This design was run with modified .lib files in place of the original ASAP7 PDK's. Gate delays, capacitances and power were changed (see the excerpt below), so these are not the results of the original ASAP7. The PDK's .lef, .gds and wire RC files are unchanged.

File: src/rtl/alu_md_unit_pkg.sv
// ============================================================================
// alu_defs : shared encodings for alu_md_unit (ctrl, func, alu_op, FSM state)
// Revision : 1.0
// ============================================================================
`default_nettype none

package alu_defs;

   localparam logic [2:0] CTRL_AND  = 3'b000;
   localparam logic [2:0] CTRL_OR   = 3'b001;
   localparam logic [2:0] CTRL_XOR  = 3'b010;
   localparam logic [2:0] CTRL_SLT  = 3'b011;
   localparam logic [2:0] CTRL_ADD  = 3'b100;
   localparam logic [2:0] CTRL_ADDU = 3'b101;
   localparam logic [2:0] CTRL_SUB  = 3'b110;
   localparam logic [2:0] CTRL_SUBU = 3'b111;

   localparam logic [1:0] ALUOP_ADD = 2'b00;
   localparam logic [1:0] ALUOP_SUB = 2'b01;

   localparam logic [5:0] FN_ADD   = 6'b100000;
   localparam logic [5:0] FN_ADDU  = 6'b100001;
   localparam logic [5:0] FN_SUB   = 6'b100010;
   localparam logic [5:0] FN_SUBU  = 6'b100011;
   localparam logic [5:0] FN_AND   = 6'b100100;
   localparam logic [5:0] FN_OR    = 6'b100101;
   localparam logic [5:0] FN_XOR   = 6'b100110;
   localparam logic [5:0] FN_NOR   = 6'b100111;
   localparam logic [5:0] FN_SLT   = 6'b101010;
   localparam logic [5:0] FN_MFHI  = 6'b010000;
   localparam logic [5:0] FN_MFLO  = 6'b010010;
   localparam logic [5:0] FN_MULT  = 6'b011000;
   localparam logic [5:0] FN_MULTU = 6'b011001;
   localparam logic [5:0] FN_DIV   = 6'b011010;
   localparam logic [5:0] FN_DIVU  = 6'b011011;

   typedef enum logic [1:0] {
      ST_IDLE = 2'd0,
      ST_RUN  = 2'd1,
      ST_FIN  = 2'd2
   } md_state_t;

endpackage

`default_nettype wire

File: src/rtl/alu_md_unit_if.sv
// ============================================================================
// alu_md_if : EX-stage instruction/result bundle for alu_md_unit
// Revision  : 1.0
// ============================================================================
`default_nettype none

interface alu_md_if #(parameter int WIDTH = 32);
   logic             valid;
   logic [1:0]       alu_op;
   logic [5:0]       func;
   logic [WIDTH-1:0] a;
   logic [WIDTH-1:0] b;
   logic [WIDTH-1:0] result;
   logic             zero;
   logic             overflow;
   logic             illegal;
   logic             busy;
   logic             done;
   logic [WIDTH-1:0] hi;
   logic [WIDTH-1:0] lo;

   modport master (
      output valid, alu_op, func, a, b,
      input  result, zero, overflow, illegal, busy, done, hi, lo
   );

   modport slave (
      input  valid, alu_op, func, a, b,
      output result, zero, overflow, illegal, busy, done, hi, lo
   );
endinterface

`default_nettype wire

File: src/rtl/alu_md_unit_md_iter.sv
// ============================================================================
// md_iter : one-bit-per-cycle unsigned shift-add multiplier / restoring divider
// Revision : 1.0
// ============================================================================
`default_nettype none

module md_iter #(
   parameter int WIDTH = 32
) (
   input  logic             clk,
   input  logic             rst,
   input  logic             start,
   input  logic             step,
   input  logic             is_div,
   input  logic [WIDTH-1:0] op_a,
   input  logic [WIDTH-1:0] op_b,
   output logic             last,
   output logic [WIDTH-1:0] acc_hi,
   output logic [WIDTH-1:0] acc_lo
);
   localparam int CW = $clog2(WIDTH);

   logic [WIDTH-1:0] r_hi, r_lo, r_opb;
   logic             r_div;
   logic [CW-1:0]    r_cnt;
   logic [WIDTH:0]   w_madd, w_dsh, w_dsub;

   // Multiply: {hi,lo} starts as {0,multiplier}; divide: {rem,quo} starts as {0,dividend}.
   always_comb begin
      w_madd = {1'b0, r_hi} + (r_lo[0] ? {1'b0, r_opb} : '0);
      w_dsh  = {r_hi, r_lo[WIDTH-1]};
      w_dsub = w_dsh - {1'b0, r_opb};
   end

   always_ff @(posedge clk or posedge rst) begin
      if (rst) begin
         r_hi  <= '0;
         r_lo  <= '0;
         r_opb <= '0;
         r_div <= 1'b0;
         r_cnt <= '0;
      end else if (start) begin
         r_hi  <= '0;
         r_lo  <= op_a;
         r_opb <= op_b;
         r_div <= is_div;
         r_cnt <= '0;
      end else if (step) begin
         r_cnt <= r_cnt + 1'b1;
         if (r_div) begin
            r_hi <= w_dsub[WIDTH] ? w_dsh[WIDTH-1:0] : w_dsub[WIDTH-1:0];
            r_lo <= {r_lo[WIDTH-2:0], ~w_dsub[WIDTH]};
         end else begin
            r_hi <= w_madd[WIDTH:1];
            r_lo <= {w_madd[0], r_lo[WIDTH-1:1]};
         end
      end
   end

   assign last   = step && (r_cnt == CW'(WIDTH - 1));
   assign acc_hi = r_hi;
   assign acc_lo = r_lo;
endmodule

`default_nettype wire

File: src/rtl/alu_md_unit.sv
// ============================================================================
// alu_md_unit : EX-stage ALU decode/execute plus iterative mul/div with HI/LO
// Revision    : 1.0
// ============================================================================
`default_nettype none

module alu_md_unit
   import alu_defs::*;
#(
   parameter int WIDTH = 32
) (
   input logic     clk,
   input logic     rst,
   alu_md_if.slave bus
);
   logic [2:0]       w_ctrl;
   logic             w_nor, w_mfhi, w_mflo, w_md, w_md_signed, w_md_div, w_illegal;
   logic [WIDTH-1:0] w_sum, w_diff, w_res;
   logic             w_ovf, w_ovf_add, w_ovf_sub, w_slt, w_accept, w_last;
   logic             w_neg_a, w_neg_b;
   logic [WIDTH-1:0] w_mag_a, w_mag_b, w_it_hi, w_it_lo;
   logic [2*WIDTH-1:0] w_prod, w_prod_fix;

   md_state_t        r_state;
   logic             r_busy, r_done, r_is_div, r_neg_q, r_neg_r, r_div0;
   logic [WIDTH-1:0] r_hi, r_lo, r_a_raw;

   always_comb begin
      w_ctrl      = CTRL_ADD;
      w_nor       = 1'b0;
      w_mfhi      = 1'b0;
      w_mflo      = 1'b0;
      w_md        = 1'b0;
      w_md_signed = 1'b0;
      w_md_div    = 1'b0;
      w_illegal   = 1'b0;
      if (bus.alu_op == ALUOP_ADD) begin
         w_ctrl = CTRL_ADD;
      end else if (bus.alu_op == ALUOP_SUB) begin
         w_ctrl = CTRL_SUB;
      end else begin
         case (bus.func)
            FN_ADD:   w_ctrl = CTRL_ADD;
            FN_ADDU:  w_ctrl = CTRL_ADDU;
            FN_SUB:   w_ctrl = CTRL_SUB;
            FN_SUBU:  w_ctrl = CTRL_SUBU;
            FN_AND:   w_ctrl = CTRL_AND;
            FN_OR:    w_ctrl = CTRL_OR;
            FN_XOR:   w_ctrl = CTRL_XOR;
            FN_SLT:   w_ctrl = CTRL_SLT;
            FN_NOR:   w_nor  = 1'b1;
            FN_MFHI:  w_mfhi = 1'b1;
            FN_MFLO:  w_mflo = 1'b1;
            FN_MULT:  begin w_md = 1'b1; w_md_signed = 1'b1; end
            FN_MULTU: w_md = 1'b1;
            FN_DIV:   begin w_md = 1'b1; w_md_signed = 1'b1; w_md_div = 1'b1; end
            FN_DIVU:  begin w_md = 1'b1; w_md_div = 1'b1; end
            default:  w_illegal = 1'b1;
         endcase
      end
   end

   assign w_sum     = bus.a + bus.b;
   assign w_diff    = bus.a - bus.b;
   assign w_ovf_add = (bus.a[WIDTH-1] == bus.b[WIDTH-1]) && (w_sum[WIDTH-1] != bus.a[WIDTH-1]);
   assign w_ovf_sub = (bus.a[WIDTH-1] != bus.b[WIDTH-1]) && (w_diff[WIDTH-1] != bus.a[WIDTH-1]);
   assign w_slt     = $signed(bus.a) < $signed(bus.b);

   // Mul/div funcs read as zero; their results only appear through MFHI/MFLO.
   always_comb begin
      w_res = '0;
      w_ovf = 1'b0;
      if (w_illegal || w_md) begin
         w_res = '0;
      end else if (w_nor) begin
         w_res = ~(bus.a | bus.b);
      end else if (w_mfhi) begin
         w_res = r_hi;
      end else if (w_mflo) begin
         w_res = r_lo;
      end else begin
         case (w_ctrl)
            CTRL_AND:  w_res = bus.a & bus.b;
            CTRL_OR:   w_res = bus.a | bus.b;
            CTRL_XOR:  w_res = bus.a ^ bus.b;
            CTRL_SLT:  w_res = {{(WIDTH-1){1'b0}}, w_slt};
            CTRL_ADD:  begin w_res = w_sum;  w_ovf = w_ovf_add; end
            CTRL_ADDU: w_res = w_sum;
            CTRL_SUB:  begin w_res = w_diff; w_ovf = w_ovf_sub; end
            default:   w_res = w_diff;
         endcase
      end
   end

   assign w_neg_a  = w_md_signed && bus.a[WIDTH-1];
   assign w_neg_b  = w_md_signed && bus.b[WIDTH-1];
   assign w_mag_a  = w_neg_a ? -bus.a : bus.a;
   assign w_mag_b  = w_neg_b ? -bus.b : bus.b;
   assign w_accept = bus.valid && !r_busy && w_md && (r_state == ST_IDLE);

   md_iter #(.WIDTH(WIDTH)) u_md_iter (
      .clk    (clk),
      .rst    (rst),
      .start  (w_accept),
      .step   (r_state == ST_RUN),
      .is_div (w_md_div),
      .op_a   (w_mag_a),
      .op_b   (w_mag_b),
      .last   (w_last),
      .acc_hi (w_it_hi),
      .acc_lo (w_it_lo)
   );

   assign w_prod     = {w_it_hi, w_it_lo};
   assign w_prod_fix = r_neg_q ? -w_prod : w_prod;

   always_ff @(posedge clk or posedge rst) begin
      if (rst) begin
         r_state  <= ST_IDLE;
         r_busy   <= 1'b0;
         r_done   <= 1'b0;
         r_hi     <= '0;
         r_lo     <= '0;
         r_is_div <= 1'b0;
         r_neg_q  <= 1'b0;
         r_neg_r  <= 1'b0;
         r_div0   <= 1'b0;
         r_a_raw  <= '0;
      end else begin
         r_done <= 1'b0;
         case (r_state)
            ST_IDLE: begin
               if (w_accept) begin
                  r_state  <= ST_RUN;
                  r_busy   <= 1'b1;
                  r_is_div <= w_md_div;
                  r_neg_q  <= w_neg_a ^ w_neg_b;
                  r_neg_r  <= w_neg_a;
                  r_div0   <= (bus.b == '0);
                  r_a_raw  <= bus.a;
               end
            end
            ST_RUN: begin
               if (w_last) r_state <= ST_FIN;
            end
            ST_FIN: begin
               // Remainder takes the dividend's sign; quotient truncates toward zero.
               if (!r_is_div) begin
                  {r_hi, r_lo} <= w_prod_fix;
               end else if (r_div0) begin
                  r_hi <= r_a_raw;
                  r_lo <= '1;
               end else begin
                  r_hi <= r_neg_r ? -w_it_hi : w_it_hi;
                  r_lo <= r_neg_q ? -w_it_lo : w_it_lo;
               end
               r_done  <= 1'b1;
               r_busy  <= 1'b0;
               r_state <= ST_IDLE;
            end
            default: r_state <= ST_IDLE;
         endcase
      end
   end

   assign bus.result   = w_res;
   assign bus.zero     = (w_res == '0);
   assign bus.overflow = w_ovf;
   assign bus.illegal  = w_illegal;
   assign bus.busy     = r_busy;
   assign bus.done     = r_done;
   assign bus.hi       = r_hi;
   assign bus.lo       = r_lo;
endmodule

`default_nettype wire

File: src/flat_wrapper.sv
// flat-port wrapper written by rule: the top's interface ports become plain ports
module alu_md_unit_flat import alu_defs::*;
#(
   parameter int WIDTH = 32
)
  (clk, rst, bus_valid, bus_alu_op, bus_func, bus_a, bus_b, bus_result, bus_zero, bus_overflow, bus_illegal, bus_busy, bus_done, bus_hi, bus_lo);
  alu_md_if #(.WIDTH(WIDTH)) bus_i ();
  input logic clk;
  input logic rst;
  input wire logic [$bits(bus_i.valid)-1:0] bus_valid;
  input wire logic [$bits(bus_i.alu_op)-1:0] bus_alu_op;
  input wire logic [$bits(bus_i.func)-1:0] bus_func;
  input wire logic [$bits(bus_i.a)-1:0] bus_a;
  input wire logic [$bits(bus_i.b)-1:0] bus_b;
  output wire logic [$bits(bus_i.result)-1:0] bus_result;
  output wire logic [$bits(bus_i.zero)-1:0] bus_zero;
  output wire logic [$bits(bus_i.overflow)-1:0] bus_overflow;
  output wire logic [$bits(bus_i.illegal)-1:0] bus_illegal;
  output wire logic [$bits(bus_i.busy)-1:0] bus_busy;
  output wire logic [$bits(bus_i.done)-1:0] bus_done;
  output wire logic [$bits(bus_i.hi)-1:0] bus_hi;
  output wire logic [$bits(bus_i.lo)-1:0] bus_lo;
  assign bus_i.valid = bus_valid;
  assign bus_i.alu_op = bus_alu_op;
  assign bus_i.func = bus_func;
  assign bus_i.a = bus_a;
  assign bus_i.b = bus_b;
  assign bus_result = bus_i.result;
  assign bus_zero = bus_i.zero;
  assign bus_overflow = bus_i.overflow;
  assign bus_illegal = bus_i.illegal;
  assign bus_busy = bus_i.busy;
  assign bus_done = bus_i.done;
  assign bus_hi = bus_i.hi;
  assign bus_lo = bus_i.lo;
  alu_md_unit #(.WIDTH(WIDTH)) u_core (.clk(clk), .rst(rst), .bus(bus_i));
endmodule
File: config.mk
export PLATFORM = asap7
export DESIGN_NAME = alu_md_unit_flat
export DESIGN_NICKNAME = d
export VERILOG_FILES = /design/src/rtl/alu_md_unit_pkg.sv /design/src/rtl/alu_md_unit_if.sv /design/src/rtl/alu_md_unit_md_iter.sv /design/src/rtl/alu_md_unit.sv /design/src/flat_wrapper.sv
export SDC_FILE = /design/constraint.sdc
export NUM_CORES = 1
export LEC_CHECK = 0
export BC_NLDM_LIB_FILES = /design/modified/asap7sc7p5t_AO_RVT_FF_nldm_211120.lib /design/modified/asap7sc7p5t_INVBUF_RVT_FF_nldm_220122.lib /design/modified/asap7sc7p5t_OA_RVT_FF_nldm_211120.lib /design/modified/asap7sc7p5t_SIMPLE_RVT_FF_nldm_211120.lib /design/modified/asap7sc7p5t_SEQ_RVT_FF_nldm_220123.lib
export BUFFER_PORTS_ARGS = -buffer_cell BUFx2_ASAP7_75t_R
export CAP_MARGIN = 20
export CORE_MARGIN = 1
export CORE_UTILIZATION = 50
export CORNER = BC
export DETAILED_ROUTE_END_ITERATION = 10
export HOLD_SLACK_MARGIN = 15.0
export PLACE_DENSITY = 0.7
export REMOVE_ABC_BUFFERS = 1
export SLEW_MARGIN = 5
export SYNTH_ARGS = -nofsm -noshare
export SYNTH_HDL_FRONTEND = slang
export SYNTH_SLANG_ARGS = --single-unit
File: constraint.sdc
# times in ps, capacitances in fF
create_clock -name clk -period 415 [get_ports clk]
set_clock_uncertainty 5 [all_clocks]
set_input_delay 20.75 -clock clk [delete_from_list [all_inputs] [get_ports clk]]
set_output_delay 20.75 -clock clk [all_outputs]
set_load 10 [all_outputs]
File: asap7_excerpts/config.mk
# Excerpt of asap7/config.mk
# The design's config.mk overrides what is set with ?=.
export DONT_USE_CELLS          = *x1p*_ASAP7* *xp*_ASAP7*
export DONT_USE_CELLS          += SDF* ICG*
export PLACE_DENSITY ?= 0.60
export MIN_ROUTING_LAYER       ?= M2
export MIN_CLK_ROUTING_LAYER   ?= M4
export MAX_ROUTING_LAYER       ?= M7
File: asap7_excerpts/tech.lef
# Excerpt of asap7/lef/asap7_tech_1x_201209.lef
LAYER M1
  TYPE ROUTING ;
  DIRECTION VERTICAL ;
  PITCH 0.036 ;
  WIDTH 0.018 ;
END M1
LAYER M2
  TYPE ROUTING ;
  DIRECTION HORIZONTAL ;
  WIDTH 0.018 ;
  PITCH 0.045 0.036 ;
END M2
LAYER M3
  TYPE ROUTING ;
  DIRECTION VERTICAL ;
  PITCH 0.036 ;
  WIDTH 0.018 ;
END M3
LAYER M4
  TYPE ROUTING ;
  DIRECTION HORIZONTAL ;
  PITCH 0.048 ;
  WIDTH 0.024 ;
END M4
LAYER M5
  TYPE ROUTING ;
  DIRECTION VERTICAL ;
  PITCH 0.048 ;
  WIDTH 0.024 ;
END M5
LAYER M6
  TYPE ROUTING ;
  DIRECTION HORIZONTAL ;
  PITCH 0.064 ;
  WIDTH 0.032 ;
END M6
LAYER M7
  TYPE ROUTING ;
  DIRECTION VERTICAL ;
  PITCH 0.064 ;
  WIDTH 0.032 ;
  TYPE ROUTING ;
  DIRECTION VERTICAL ;
END M7
# Excerpt of asap7/lef/asap7sc7p5t_28_R_1x_220121a.lef
SITE asap7sc7p5t
  CLASS CORE ;
  SIZE 0.054 BY 0.270 ;
END asap7sc7p5t
File: asap7_excerpts/setRC.tcl
# Excerpt of asap7/setRC.tcl
# Resistance in kohm and capacitance in fF, per um of wire. Final timing uses extracted values instead.
set_layer_rc -layer M2 -resistance 4.62311E-02 -capacitance 1.84542E-01
set_layer_rc -layer M3 -resistance 3.63251E-02 -capacitance 1.53955E-01
set_layer_rc -layer M4 -resistance 2.03083E-02 -capacitance 1.89434E-01
set_layer_rc -layer M5 -resistance 1.93005E-02 -capacitance 1.71593E-01
set_layer_rc -layer M6 -resistance 1.18619E-02 -capacitance 1.76146E-01
set_layer_rc -layer M7 -resistance 1.25311E-02 -capacitance 1.47030E-01
set_wire_rc -signal -resistance 3.23151E-02 -capacitance 1.73323E-01
set_wire_rc -clock -resistance 5.13971E-02 -capacitance 1.44549E-01
File: asap7_excerpts/modified/cells.lib
/* Modified .lib (not the original ASAP7 values) */
/* Excerpt of the modified library that the flow read. It holds, for a selection of cell families,
   the type with the most total area after synthesis. Some cells of the worst setup path after
   layout are included. Some of that path's arcs have their delay table, with only the index points
   near the path's slews and loads. Where several tables fit an arc's edges, the slowest sets its
   delay; tables that set no delay on this path are left out. Further tables are examples, with
   their first few index points only. All files have the units and conditions of the first. Other
   cells, attributes and tables are omitted. */
/* /design/modified/asap7sc7p5t_AO_RVT_FF_nldm_211120.lib (modified) */
library (asap7sc7p5t_AO_RVT_FF_nldm_211120) {
  delay_model : table_lookup;
  capacitive_load_unit (1,ff);
  leakage_power_unit : "1pW";
  time_unit : "1ps";
  voltage_unit : "1V";
  nom_voltage : 0.77;
  lu_table_template (delay_template_7x7_x1) {
    variable_1 : input_net_transition;
    variable_2 : total_output_net_capacitance;
  }
  power_lut_template (power_template_7x7_x1) {
    variable_1 : input_transition_time;
    variable_2 : total_output_net_capacitance;
  }
  cell (AO21x1_ASAP7_75t_R) {
    area : 0.08748;
    leakage_power () {
      value : 90.2166;
    }
    pin (Y) {
      direction : output;
      function : "(A1 * A2) + (B)";
      max_capacitance : 46.08;
      internal_power () {
        related_pin : "B";
        when : "(!A1 * !A2)";
        rise_power (power_template_7x7_x1) {
          index_1 ("5, 10");
          index_2 ("0.72, 1.44");
          values ( \
            "0.138265, 0.14477", \
            "0.131626, 0.136978" \
          );
        }
      }
    }
    pin (A1) {
      direction : input;
      capacitance : 0.446406;
    }
    pin (A2) {
      direction : input;
      capacitance : 0.456605;
    }
    pin (B) {
      direction : input;
      capacitance : 0.456813;
    }
  }
  cell (AOI211x1_ASAP7_75t_R) {
    area : 0.17496;
    pin (Y) {
      direction : output;
      function : "(!A1 * !B * !C) + (!A2 * !B * !C)";
      max_capacitance : 46.08;
      timing () {
        related_pin : "A2";
        timing_sense : negative_unate;
        timing_type : combinational;
        cell_rise (delay_template_7x7_x1) {
          index_1 ("10, 20");
          index_2 ("0.72, 1.44");
          values ( \
            "9.14338, 11.6548", \
            "10.3142, 13.0757" \
          );
        }
      }
    }
    pin (A1) {
      direction : input;
      capacitance : 0.659354;
    }
    pin (A2) {
      direction : input;
      capacitance : 0.71784;
    }
    pin (B) {
      direction : input;
      capacitance : 0.702053;
    }
    pin (C) {
      direction : input;
      capacitance : 0.76297;
    }
  }
}
/* /design/modified/asap7sc7p5t_INVBUF_RVT_FF_nldm_220122.lib (modified) */
library (asap7sc7p5t_INVBUF_RVT_FF_nldm_211120) {
  lu_table_template (delay_template_7x7_x1) {
    variable_1 : input_net_transition;
    variable_2 : total_output_net_capacitance;
  }
  cell (BUFx2_ASAP7_75t_R) {
    area : 0.0729;
    leakage_power () {
      value : 151.343;
    }
    pin (Y) {
      direction : output;
      function : "A";
      max_capacitance : 92.16;
      timing () {
        related_pin : "A";
        timing_sense : positive_unate;
        timing_type : combinational;
        cell_rise (delay_template_7x7_x1) {
          index_1 ("5, 10");
          index_2 ("1.44, 2.88, 5.76, 11.52");
          values ( \
            "8.85477, 10.4506, 13.2804, 18.6348", \
            "9.91875, 11.5105, 14.342, 19.6954" \
          );
        }
      }
    }
    pin (A) {
      direction : input;
      capacitance : 0.490486;
    }
  }
  cell (INVx1_ASAP7_75t_R) {
    area : 0.04374;
    leakage_power () {
      value : 49.5766;
    }
    pin (Y) {
      direction : output;
      function : "!A";
      max_capacitance : 46.08;
      timing () {
        related_pin : "A";
        timing_sense : negative_unate;
        timing_type : combinational;
        cell_fall (delay_template_7x7_x1) {
          index_1 ("5, 10");
          index_2 ("0.72, 1.44, 2.88");
          values ( \
            "2.72226, 3.6997, 5.64302", \
            "3.42805, 4.60329, 6.59443" \
          );
        }
      }
    }
    pin (A) {
      direction : input;
      capacitance : 0.60167;
    }
  }
}
/* /design/modified/asap7sc7p5t_OA_RVT_FF_nldm_211120.lib (modified) */
library (asap7sc7p5t_OA_RVT_FF_nldm_211120) {
  lu_table_template (delay_template_7x7_x1) {
    variable_1 : input_net_transition;
    variable_2 : total_output_net_capacitance;
  }
  cell (OA211x2_ASAP7_75t_R) {
    area : 0.11664;
    pin (Y) {
      direction : output;
      function : "(A1 * B * C) + (A2 * B * C)";
      max_capacitance : 92.16;
      timing () {
        related_pin : "C";
        timing_sense : positive_unate;
        timing_type : combinational;
        when : "(A1 * !A2 * B)";
        cell_rise (delay_template_7x7_x1) {
          index_1 ("5, 10");
          index_2 ("1.44, 2.88, 5.76");
          values ( \
            "10.0917, 11.5325, 13.9215", \
            "10.4826, 11.923, 14.3121" \
          );
        }
      }
    }
    pin (A1) {
      direction : input;
      capacitance : 0.373405;
    }
    pin (A2) {
      direction : input;
      capacitance : 0.393589;
    }
    pin (B) {
      direction : input;
      capacitance : 0.301542;
    }
    pin (C) {
      direction : input;
      capacitance : 0.30861;
    }
  }
  cell (OA21x2_ASAP7_75t_R) {
    area : 0.10206;
    leakage_power () {
      value : 163.382;
    }
    pin (Y) {
      direction : output;
      function : "(A1 * B) + (A2 * B)";
      max_capacitance : 92.16;
    }
    pin (A1) {
      direction : input;
      capacitance : 0.426666;
    }
    pin (A2) {
      direction : input;
      capacitance : 0.447458;
    }
    pin (B) {
      direction : input;
      capacitance : 0.439061;
    }
  }
}
/* /design/modified/asap7sc7p5t_SIMPLE_RVT_FF_nldm_211120.lib (modified) */
library (asap7sc7p5t_SIMPLE_RVT_FF_nldm_250407) {
  lu_table_template (delay_template_7x7) {
    variable_1 : input_net_transition;
    variable_2 : total_output_net_capacitance;
  }
  power_lut_template (power_template_7x7) {
    variable_1 : input_transition_time;
    variable_2 : total_output_net_capacitance;
  }
  cell (AND2x2_ASAP7_75t_R) {
    area : 0.08748;
    cell_leakage_power : 162.673;
    leakage_power () {
      value : 162.673;
    }
    pin (Y) {
      direction : output;
      function : "(A * B)";
      max_capacitance : 92.16;
    }
    pin (A) {
      direction : input;
      capacitance : 0.401524;
    }
    pin (B) {
      direction : input;
      capacitance : 0.409678;
    }
  }
  cell (AND5x1_ASAP7_75t_R) {
    area : 0.11664;
    pin (Y) {
      direction : output;
      function : "(A * B * C * D * E)";
      max_capacitance : 368.64;
      timing () {
        related_pin : "E";
        timing_sense : positive_unate;
        timing_type : combinational;
        cell_rise (delay_template_7x7) {
          index_1 ("5, 10, 20");
          index_2 ("5.76, 11.52");
          values ( \
            "23.3592, 31.9523", \
            "23.7045, 32.2968", \
            "24.251, 32.8429" \
          );
        }
      }
    }
    pin (A) {
      direction : input;
      capacitance : 0.401705;
    }
    pin (B) {
      direction : input;
      capacitance : 0.369938;
    }
    pin (C) {
      direction : input;
      capacitance : 0.368934;
    }
    pin (D) {
      direction : input;
      capacitance : 0.368706;
    }
    pin (E) {
      direction : input;
      capacitance : 0.397888;
    }
  }
  cell (MAJx2_ASAP7_75t_R) {
    area : 0.13122;
    cell_leakage_power : 229.023;
    leakage_power () {
      value : 229.023;
    }
    pin (Y) {
      direction : output;
      function : "(A * B) + (A * C) + (B * C)";
      max_capacitance : 92.16;
      timing () {
        related_pin : "C";
        timing_sense : positive_unate;
        timing_type : combinational;
        when : "(A * !B)";
        cell_rise (delay_template_7x7) {
          index_1 ("5, 10, 20");
          index_2 ("1.44, 2.88");
          values ( \
            "12.5222, 14.4116", \
            "13.3214, 15.2097", \
            "14.7253, 16.6163" \
          );
        }
      }
    }
    pin (A) {
      direction : input;
      capacitance : 0.66669;
    }
    pin (B) {
      direction : input;
      capacitance : 1.26321;
    }
    pin (C) {
      direction : input;
      capacitance : 1.08783;
    }
  }
  cell (NAND2x1_ASAP7_75t_R) {
    area : 0.08748;
    cell_leakage_power : 100.771;
    leakage_power () {
      value : 100.771;
    }
    pin (Y) {
      direction : output;
      function : "(!A) + (!B)";
      max_capacitance : 46.08;
      timing () {
        related_pin : "A";
        timing_sense : negative_unate;
        timing_type : combinational;
        cell_rise (delay_template_7x7) {
          index_1 ("5, 10, 20");
          index_2 ("0.72, 1.44");
          values ( \
            "5.27336, 6.6349", \
            "6.38791, 7.75758", \
            "8.36012, 9.98981" \
          );
        }
      }
    }
    pin (A) {
      direction : input;
      capacitance : 0.733706;
    }
    pin (B) {
      direction : input;
      capacitance : 0.734774;
    }
  }
  cell (NOR2x1_ASAP7_75t_R) {
    area : 0.08748;
    cell_leakage_power : 48.1665;
    leakage_power () {
      value : 48.1665;
    }
    pin (Y) {
      direction : output;
      function : "(!A * !B)";
      max_capacitance : 46.08;
      timing () {
        related_pin : "A";
        timing_sense : negative_unate;
        timing_type : combinational;
        cell_rise (delay_template_7x7) {
          index_1 ("5, 10");
          index_2 ("0.72, 1.44");
          values ( \
            "4.8051, 6.14292", \
            "5.6682, 7.04872" \
          );
        }
      }
    }
    pin (A) {
      direction : input;
      capacitance : 1.05676;
    }
    pin (B) {
      direction : input;
      capacitance : 1.07106;
    }
  }
  cell (OR2x2_ASAP7_75t_R) {
    area : 0.08748;
    cell_leakage_power : 171.946;
    leakage_power () {
      value : 171.946;
    }
    pin (Y) {
      direction : output;
      function : "(A) + (B)";
      max_capacitance : 92.16;
      timing () {
        related_pin : "A";
        timing_sense : positive_unate;
        timing_type : combinational;
        cell_rise (delay_template_7x7) {
          index_1 ("5, 10, 20");
          index_2 ("1.44, 2.88, 5.76");
          values ( \
            "7.42752, 8.65228, 10.8114", \
            "8.23909, 9.46067, 11.6238", \
            "9.76867, 10.9902, 13.1476" \
          );
        }
      }
    }
    pin (A) {
      direction : input;
      capacitance : 0.505225;
    }
    pin (B) {
      direction : input;
      capacitance : 0.503397;
    }
  }
  cell (TIEHIx1_ASAP7_75t_R) {
    area : 0.04374;
    cell_leakage_power : 0.847549;
    leakage_power () {
      value : 0.847549;
    }
    pin (H) {
      direction : output;
      function : "1";
    }
  }
  cell (XNOR2x1_ASAP7_75t_R) {
    area : 0.17496;
    pin (Y) {
      direction : output;
      function : "(A * B) + (!A * !B)";
      max_capacitance : 46.08;
      timing () {
        related_pin : "A";
        timing_sense : positive_unate;
        timing_type : combinational;
        when : "B";
        cell_rise (delay_template_7x7) {
          index_1 ("20, 40");
          index_2 ("2.88, 5.76");
          values ( \
            "15.5452, 18.5343", \
            "18.1861, 21.2217" \
          );
        }
      }
    }
    pin (A) {
      direction : input;
      capacitance : 1.3786;
    }
    pin (B) {
      direction : input;
      capacitance : 1.39338;
    }
  }
  cell (XNOR2x2_ASAP7_75t_R) {
    area : 0.16038;
    cell_leakage_power : 194.5;
    leakage_power () {
      value : 194.5;
    }
    pin (Y) {
      direction : output;
      function : "(A * B) + (!A * !B)";
      max_capacitance : 92.16;
      internal_power () {
        related_pin : "B";
        rise_power (power_template_7x7) {
          index_1 ("5, 10");
          index_2 ("1.44, 2.88");
          values ( \
            "0.973758, 0.989125", \
            "0.964455, 0.978903" \
          );
        }
      }
    }
    pin (A) {
      direction : input;
      capacitance : 0.887437;
    }
    pin (B) {
      direction : input;
      capacitance : 0.831759;
    }
  }
}
/* /design/modified/asap7sc7p5t_SEQ_RVT_FF_nldm_220123.lib (modified) */
library (asap7sc7p5t_SEQ_RVT_FF_nldm_220123) {
  lu_table_template (delay_template_7x7) {
    variable_1 : input_net_transition;
    variable_2 : total_output_net_capacitance;
  }
  power_lut_template (passive_power_template_7x1) {
    variable_1 : input_transition_time;
  }
  cell (DFFASRHQNx1_ASAP7_75t_R) {
    area : 0.37908;
    leakage_power () {
      value : 272.66;
    }
    pin (QN) {
      direction : output;
      function : "IQN";
      max_capacitance : 46.08;
      timing () {
        related_pin : "CLK";
        timing_sense : non_unate;
        timing_type : rising_edge;
        cell_rise (delay_template_7x7) {
          index_1 ("5, 10");
          index_2 ("0.72, 1.44, 2.88");
          values ( \
            "25.1219, 27.5235, 31.4877", \
            "26.1521, 28.5607, 32.5267" \
          );
        }
      }
    }
    pin (CLK) {
      direction : input;
      capacitance : 0.407553;
      internal_power () {
        when : "(!D * !RESETN * !SETN * !QN)";
        rise_power (passive_power_template_7x1) {
          index_1 ("5, 10");
          values ( \
            "0.25422, 0.250542" \
          );
        }
      }
    }
    pin (D) {
      direction : input;
      capacitance : 0.504977;
    }
    pin (RESETN) {
      direction : input;
      capacitance : 0.650356;
    }
    pin (SETN) {
      direction : input;
      capacitance : 0.943213;
    }
    ff (IQN,IQNN) {
      clear : "!SETN";
      clocked_on : "CLK";
      next_state : "!D";
      preset : "!RESETN";
    }
  }
}
(results with the modified .lib)
After elaboration in Yosys (flattened, before gate mapping)
Index checks and enable logic that the tools add are counted.
Widths: inputs -> output; s select.
- memory bits (read-only): 0
- logic and storage cells: 147
- RAM bits: 0
- memories kept: 0
- output and inout port bits: 101
- bits in latches: 0
- register bits: 206
- div/mod/pow operators: 0
- bitwise operators: 6
- multiply operators: 0
- magnitude comparators: 1
- equality and inequality tests: 31
- add/subtract/negate cells: 10
- shift-type cells: 0
- muxes and demuxes: 59
- reductions and logical operators: 25
- operators with widths (cell ; number):
    $mux 32 ; 20
    $pmux 32 s5 ; 1
    $neg 32->32 ; 4
    $logic_not 32->1 ; 2
    $mux 64 ; 1
    $neg 64->64 ; 1
    $eq 6x6->1 const B ; 9
    $eq 6x5->1 const B ; 6
    $add 32x33->33 ; 1
    $sub 33x32->33 ; 1
    $add 32x32->32 ; 1
    $and 32x32->32 ; 1
    $lt 32x32->1 ; 1
    $not 32->32 ; 1
    $or 32x32->32 ; 1
    $sub 32x32->32 ; 1
    $xor 32x32->32 ; 1
    $mux 1 ; 27
    $pmux 3 s7 ; 1
    $reduce_or 15->1 ; 1
    $mux 5 ; 2
    $eq 3x3->1 const B ; 3
    $logic_and 1x1->1 ; 8
    $eq 3x2->1 const B ; 2
    other kinds (23) ; 35

Longest topological paths before layout
- depth in word-level cells: 12
- mapped depth: 21

By module
Synthesis repeated with hierarchy kept, for this count alone.
- cell total of the unflattened synthesis: 3556
- area total of the unflattened synthesis: 423.651 um2
- modules (own cells, without submodules) (module ; area each (um2) ; cells each ; seq. area each (um2) ; instances):
    alu_md_unit ; 248.633 ; 2143 ; 39.424 ; 1
    md_iter ; 175.018 ; 1413 ; 38.666 ; 1

Worst setup path before layout
No wires, ideal clock.
- kind: flip-flop to flip-flop
- start: reg u_core.u_md_iter.r_lo[0], in the netlist u_core.u_md_iter.acc_lo[0]
- end: reg u_core.u_md_iter.r_hi[30], in the netlist u_core.u_md_iter.acc_hi[30]
- cell stages (with the launch flop): 22
- data arrival time: 309.3 ps
- clock period less this slack: 324.0 ps
- setup time: 9.7 ps
- buffers on the path: 6
- slack: 91.0 ps
- cells stage by stage: DFFASRHQNx1 BUFx6f BUFx12f BUFx4f BUFx4f BUFx2 OR3x1 FAx1 FAx1 AO21x1 OA222x2 AOI221x1 AND4x1 OA211x2 OA31x2 AO32x1 AO32x1 AO32x1 AO21x1 XNOR2x1 OA211x2 BUFx6f
- cells in the longest elaborated chain, start to end: 5
- ends and longest elaborated chain (element ; line ; text):
    from (decl) ; alu_md_unit_md_iter.sv:23 ; logic [WIDTH-1:0] r_hi, r_lo, r_opb;
    from (signal assigned) ; alu_md_unit_md_iter.sv:44 ; r_lo <= op_a;
    from (signal assigned) ; alu_md_unit_md_iter.sv:52 ; r_lo <= {r_lo[WIDTH-2:0], ~w_dsub[WIDTH]};
    from (signal assigned) ; alu_md_unit_md_iter.sv:55 ; r_lo <= {w_madd[0], r_lo[WIDTH-1:1]};
    $mux 32 ; alu_md_unit_md_iter.sv:30 ; w_madd = {1'b0, r_hi} + (r_lo[0] ? {1'b0, r_opb} : '0);
    $add 32x33->33 ; alu_md_unit_md_iter.sv:30 ;
    $mux 32 ; alu_md_unit_md_iter.sv:50 ; if (r_div) begin
    $mux 32 ; alu_md_unit_md_iter.sv:48 ; end else if (step) begin
    $mux 32 ; alu_md_unit_md_iter.sv:42 ; end else if (start) begin
    to (signal assigned) ; alu_md_unit_md_iter.sv:51 ; r_hi <= w_dsub[WIDTH] ? w_dsh[WIDTH-1:0] : w_dsub[WIDTH-1:0];
    to (signal assigned) ; alu_md_unit_md_iter.sv:54 ; r_hi <= w_madd[WIDTH:1];
    to (decl) ; alu_md_unit_md_iter.sv:23 ;
Every way passes these cells. The select of a mux whose other input is x is not followed.
A chain may end at the register's enable or synchronous reset.

Final worst setup path
- start: in bus_a[5]
- end: out bus_zero
- cells in the longest elaborated chain, start to end: 7
- ends and longest elaborated chain (element ; line ; text):
    from (decl) ; flat_wrapper.sv:13 ; input wire logic [$bits(bus_i.a)-1:0] bus_a;
    $sub 32x32->32 (tied with other cells) ; alu_md_unit.sv:64 ; assign w_diff = bus.a - bus.b;
    $pmux 32 s5 ; alu_md_unit.sv:82 ; case (w_ctrl)
    $mux 32 ; alu_md_unit.sv:79 ; end else if (w_mflo) begin
    $mux 32 ; alu_md_unit.sv:77 ; end else if (w_mfhi) begin
    $mux 32 * ; alu_md_unit.sv:75 ; end else if (w_nor) begin
    $mux 32 * ; alu_md_unit.sv:73 ; if (w_illegal || w_md) begin
    $logic_not 32->1 * ; alu_md_unit.sv:167 ; assign bus.zero = (w_res == '0);
    to (decl) ; flat_wrapper.sv:16 ; output wire logic [$bits(bus_i.zero)-1:0] bus_zero;
Mark *: on every way between the ends. The rest lies on a longest branch, timed or not.

Use of the excerpt's cells after synthesis
- instances and area (library cell ; number ; total area (um2)):
    DFFASRHQNx1 ; 205 ; 77.711
    XNOR2x2 ; 266 ; 42.661
    AO21x1 ; 318 ; 27.819
    OA21x2 ; 229 ; 23.372
    AND2x2 ; 255 ; 22.307
    BUFx2 ; 269 ; 19.610
    NAND2x1 ; 172 ; 15.047
    OA211x2 ; 99 ; 11.547
    INVx1 ; 249 ; 10.891
    MAJx2 ; 80 ; 10.498
    NOR2x1 ; 109 ; 9.535
    OR2x2 ; 91 ; 7.961
    XNOR2x1 ; 20 ; 3.499
    AOI211x1 ; 17 ; 2.974
    AND5x1 ; 22 ; 2.566
    TIEHIx1 ; 1 ; 0.044
    types not in the excerpt (33) ; 814 ; 100.369
    all cells ; 3216 ; 388.411

Worst setup path after layout, arc by arc
Extracted parasitics: loads include the wires, and delays are computed at the effective capacitance, not at the whole load.
- kind: input port to output port
- arrival at the input port: 20.8 ps
- arc by arc (library cell ; timing arc ; edge in and out ; wire delay to the input (ps) ; input slew (ps) ; fanout ; load capacitance (fF) ; arc delay (ps) ; arrival at the output (ps)):
    BUFx2 ; A->Y ; rise->rise ; 0.1 ; 0.2 ; 1 ; 0.63 ; 6.9 ; 27.7
    BUFx2 ; A->Y ; rise->rise ; 0.0 ; 3.6 ; 1 ; 0.69 ; 7.7 ; 35.5
    BUFx2 ; A->Y ; rise->rise ; 0.1 ; 3.7 ; 13 ; 8.93 ; 15.1 ; 50.6
    XNOR2x1 ; A->Y ; rise->rise ; 1.5 ; 22.2 ; 7 ; 5.32 ; 18.1 ; 70.2
    AND2x2 ; B->Y ; rise->rise ; 0.3 ; 27.0 ; 3 ; 1.46 ; 10.7 ; 81.3
    AO32x1 ; A2->Y ; rise->rise ; 0.1 ; 4.8 ; 1 ; 0.59 ; 14.4 ; 95.7
    AO21x2 ; B->Y ; rise->rise ; 0.1 ; 7.9 ; 6 ; 5.53 ; 15.6 ; 111.4
    AO21x1 ; A1->Y ; rise->rise ; 1.9 ; 19.9 ; 6 ; 6.92 ; 26.7 ; 140.0
    AO211x2 ; A1->Y ; rise->rise ; 2.9 ; 41.9 ; 3 ; 2.22 ; 28.0 ; 170.8
    AO21x1 ; A1->Y ; rise->rise ; 0.3 ; 11.0 ; 1 ; 1.34 ; 13.4 ; 184.5
    MAJx2 ; C->Y ; rise->rise ; 0.2 ; 10.0 ; 2 ; 2.27 ; 14.2 ; 198.8
    INVx1 ; A->Y ; rise->fall ; 0.6 ; 9.1 ; 2 ; 2.26 ; 5.5 ; 204.9
    FAx1 ; CI->CON ; fall->rise ; 0.1 ; 7.9 ; 1 ; 1.83 ; 14.7 ; 219.8
    AOI21x1 ; B->Y ; rise->fall ; 0.3 ; 33.3 ; 1 ; 0.86 ; 8.9 ; 229.0
    AOI211x1 ; A2->Y ; fall->rise ; 0.0 ; 15.7 ; 1 ; 1.09 ; 11.2 ; 240.2
    AO211x2 ; A2->Y ; rise->rise ; 0.1 ; 20.7 ; 2 ; 1.20 ; 20.0 ; 260.4
    OA211x2 ; C->Y ; rise->rise ; 0.1 ; 8.7 ; 1 ; 0.48 ; 9.4 ; 269.9
    OA211x2 ; C->Y ; rise->rise ; 0.0 ; 3.6 ; 1 ; 0.52 ; 9.1 ; 279.0
    AND5x1 ; D->Y ; rise->rise ; 0.1 ; 3.7 ; 1 ; 1.74 ; 17.0 ; 296.1
    AND5x1 ; D->Y ; rise->rise ; 0.3 ; 9.8 ; 1 ; 1.68 ; 17.4 ; 313.8
    AND5x1 ; E->Y ; rise->rise ; 0.4 ; 9.6 ; 1 ; 0.93 ; 16.5 ; 330.6
    AND5x2 ; E->Y ; rise->rise ; 0.1 ; 7.2 ; 1 ; 0.55 ; 15.1 ; 345.8
    BUFx2 ; A->Y ; rise->rise ; 0.0 ; 5.2 ; 1 ; 10.16 ; 17.0 ; 362.8
- data arrival time: 363.6 ps
- data required time: 389.2 ps
- slack: 25.7 ps

(results with the modified .lib)
==> out/summary.md <==
* 25.7 ps — post-route setup slack
* 0 — DRC errors left
* false — RSZ-0062 raised after global routing
* 50.0% — Rel. slew slack
* in -> async — class of the tightest hold or removal check
* 0 — count of inserted antenna diode cells
* BUFx2_ASAP7_75t_R (372), AO21x1_ASAP7_75t_R (318), XNOR2x2_ASAP7_75t_R (266), AND2x2_ASAP7_75t_R (255), INVx1_ASAP7_75t_R (248) — most frequent cells in the layout
* 50.7 ps — worst-case setup slack after placement
* 0 ps — Setup TNS Final
* 13 — crit path max fanout
* 93.8% — share of the clock period used by the worst path after layout
* 390 nW — static leakage
* 1,016 — Initial DRC Count
* 44.3% — proportion of layout cells with a drive suffix above 1
* 7.61% — growth of design area from synthesis to finish
* 100% — async set-or-reset flop fraction in the synthesized netlist
* 388 µm² — cell area after synthesis
* 892 µm² — die area
* 5160 µV — Peak supply drop
* 2.57 GHz — top achievable clock speed
* 3.29 µm — detailed-route wire length per cell
* 9.01 — Vias/cell
* in -> out — Crit Path Category
* 14.3% — xor/xnor share of the synthesized area
* 364 ps — Crit path arrival time
* 389 ps — final critical path time including I/O delays and setup
* 766 µm² — CORE AREA
* 54.6% — share of the core filled with cells in the final layout
* 31.8% — Compound-Gate Fraction of Synth Area
* 22.3% — post-synthesis share of cell area spent on and, or, nand and nor gates
* 15 — TritonCTS Buffers
* BUFx8_ASAP7_75t_R — Clk Tree Root Cell
* 0 — number of buffers added for setup after CTS
* 1 — number of H-tree levels
* 68 — largest net degree at the start of global routing
* 3 — buffers from clock root to sink, at most
* 0 — Hold Fails Final Rpt
* completed — result of the run
* output pin — Worst Setup End Kind
* 0 — grt total ovfl
* 3,216 — post-synthesis instance total
* 0 — max-capacitance violation count
* 50.7% — starting density of the core
* compound AO/OA/AOI/OAI gates — largest family of logic cells by synthesized area
* 389 ps — Req. time, crit path
* BUFx2_ASAP7_75t_R — leading cell type in the layout, fill and taps excluded
* input pin — kind of start point of the critical path
* 176 — top-level port count
* 3,619 — number of nets in the layout
* 13 — number of cells on the worst reg-to-reg path
* 5.46 mW — Design Power
* 0 — number of setup violations in the final report
* 6 — number of iterations in the first detailed-routing pass
* 29.9 µm — die height
* 205 — synthesis-stage register bit count
* 28,385 — number of global-route vias before repair
* 20.0% — share of the yosys chip area belonging to registers
* 1 — count of yosys warnings during synthesis
* 9370 µm — DPL Wire Length
* DFFASRHQNx1_ASAP7_75t_R — commonest register cell after synthesis
* 0 — remaining number of nets flagged by the antenna check after routing
* 160 ps — Tightest Pin Transition
* 3.07% — arithmetic-cell share of the synthesized area counting full adders, half adders and majority gates
* 12,500 µm — wire length after detailed routing
* 17,800 µm — global-route wire length before repair
* done — TritonCTS clock tree
* 49 — Unique masters post-synth
* 102 — standard-cell rows
* 0.121 µm² — Avg Cell Area, Syn
* 175 — I/O Buffers
* 9 ps — clock transition at the registers of the reported paths
* 95 ps — flop-to-flop setup slack
* 43 ps — latest clock arrival within the worst-skew pair
* 205 — clock sinks
* 34,246 — routed vias
* 0 — Slew Viols, Final
* 0.677 — gpl congestion
* 16.1% — global routing usage summed across all routing layers
* 13,100 mW/mm² — areal power density over the cells
* 29.9 µm — width of the die
[registers in the layout (all words and copies together), names as in the netlist, 2 cells and up]
signal / count
u_core.bus.hi: 32
u_core.bus.lo: 32
u_core.r_a_raw: 32
u_core.u_md_iter.acc_hi: 32
u_core.u_md_iter.acc_lo: 32
u_core.u_md_iter.r_opb: 32
u_core.u_md_iter.r_cnt: 5
u_core.r_state: 2
[power breakdown]
group | leakage [nW] | internal (mW) | switching (mW) | total [mW]
logic | 346 | 1.97 | 1.65 | 3.62
registers | 33.7 | 0.712 | 0.447 | 1.16
clock network | 9.62 | 0.408 | 0.272 | 0.680
[stage by stage]
step,hold WS (ps),area [µm²],std cells
after floorplan,15.4,376,3131
after CTS,15.2,418,3800
after global routing,15.0,418,3801
final,15.2,418,3801
after detailed placement,20.7,398,3580
after global placement,20.4,398,3580
[area by class of cell]
| type | instances | area, µm² |
|---|---|---|
| Sequential cell | 205 | 77.7 |
| Tie cell | 205 | 8.97 |
| Inverter | 251 | 11.0 |
| Multi-Input combinational cell | 2470 | 278 |
| Fill cell | 4232 | 348 |
| Clock buffer | 20 | 5.34 |
| Clock inverter | 5 | 0.627 |
| Tap cell | 256 | 7.46 |
| Timing Repair Buffer | 389 | 28.8 |
[worst paths after layout]
path,start,endpoint
max reg2reg,u_core.u_md_iter.acc_hi[5],u_core.u_md_iter.acc_hi[0]
min in group clk,bus_b[16],u_core.u_md_iter.r_opb[17]
max,bus_a[5],bus_zero
min reg2reg,u_core.bus.lo[29],u_core.bus.lo[29]
max in group asynchronous,rst,u_core.u_md_iter.acc_lo[16]
min,rst,u_core.u_md_iter.acc_hi[11]
[synthesized netlist by cell type (6+ instances only)]
cell type	instances	area [µm²]
OR2x2_ASAP7_75t_R	91	7.96
OA21x2_ASAP7_75t_R	229	23.4
AOI22x1_ASAP7_75t_R	42	6.12
XNOR2x1_ASAP7_75t_R	20	3.50
AOI21x1_ASAP7_75t_R	77	8.98
AOI221x1_ASAP7_75t_R	15	3.06
OR3x1_ASAP7_75t_R	89	7.79
NAND2x1_ASAP7_75t_R	172	15.0
OAI22x1_ASAP7_75t_R	14	2.04
AO32x1_ASAP7_75t_R	73	8.51
BUFx3_ASAP7_75t_R	14	1.22
AND4x1_ASAP7_75t_R	44	4.49
AOI211x1_ASAP7_75t_R	17	2.97
OA22x2_ASAP7_75t_R	13	1.90
OR4x1_ASAP7_75t_R	20	2.04
OR5x1_ASAP7_75t_R	7	0.816
AO221x1_ASAP7_75t_R	47	6.85
AO211x2_ASAP7_75t_R	10	2.33
AND3x1_ASAP7_75t_R	143	12.5
FAx1_ASAP7_75t_R	7	1.43
NAND3x1_ASAP7_75t_R	6	0.962
AO21x1_ASAP7_75t_R	318	27.8
OA211x2_ASAP7_75t_R	99	11.5
AO222x2_ASAP7_75t_R	22	3.85
AND5x1_ASAP7_75t_R	22	2.57
NOR2x1_ASAP7_75t_R	109	9.54
DFFASRHQNx1_ASAP7_75t_R	205	77.7
XNOR2x2_ASAP7_75t_R	266	42.7
XOR2x2_ASAP7_75t_R	59	9.46
OAI21x1_ASAP7_75t_R	49	5.72
AO31x2_ASAP7_75t_R	8	1.87
AND2x2_ASAP7_75t_R	255	22.3
INVx1_ASAP7_75t_R	249	10.9
AO22x1_ASAP7_75t_R	23	3.02
OA31x2_ASAP7_75t_R	6	1.31
BUFx2_ASAP7_75t_R	269	19.6
MAJx2_ASAP7_75t_R	80	10.5
[layer usage]
metal  global-route usage [%]  vias up  routed length, µm
M2                       36.8    18763               3960
M3                       32.2     3457               5960
M4                       6.64      301               2190
M1                          -    11719                  -
M7                          0        -                  0
M5                       3.06        6                417
M6                          0        0                  1
[logic make-up after synthesis]
kind of cell             count (synthesis)
AO/OA/AOI/OAI                         1076
other                                    1
buffers and inverters                  540
flip-flops                             205
adder cells (fa/ha/maj)                 87
AND/OR/NAND/NOR                        962
XOR/XNOR                               345
[critical path: stages]
cell and delay, ps:
BUFx2_ASAP7_75t_R 7, BUFx2_ASAP7_75t_R 8, BUFx2_ASAP7_75t_R 15, XNOR2x1_ASAP7_75t_R 18, AND2x2_ASAP7_75t_R 11, AO32x1_ASAP7_75t_R 14
AO21x2_ASAP7_75t_R 16, AO21x1_ASAP7_75t_R 27, AO211x2_ASAP7_75t_R 28, AO21x1_ASAP7_75t_R 13, MAJx2_ASAP7_75t_R 14, INVx1_ASAP7_75t_R 5
FAx1_ASAP7_75t_R 15, AOI21x1_ASAP7_75t_R 9, AOI211x1_ASAP7_75t_R 11, AO211x2_ASAP7_75t_R 20, OA211x2_ASAP7_75t_R 9, OA211x2_ASAP7_75t_R 9
AND5x1_ASAP7_75t_R 17, AND5x1_ASAP7_75t_R 17, AND5x1_ASAP7_75t_R 16, AND5x2_ASAP7_75t_R 15, BUFx2_ASAP7_75t_R 17
[what timing repair did]
action / CTS / global route
resized for setup: 0 / 0
hold endpoints to repair: 148 / 0
hold buffers: 195 / 0
Power figures use the tool's default switching activity.
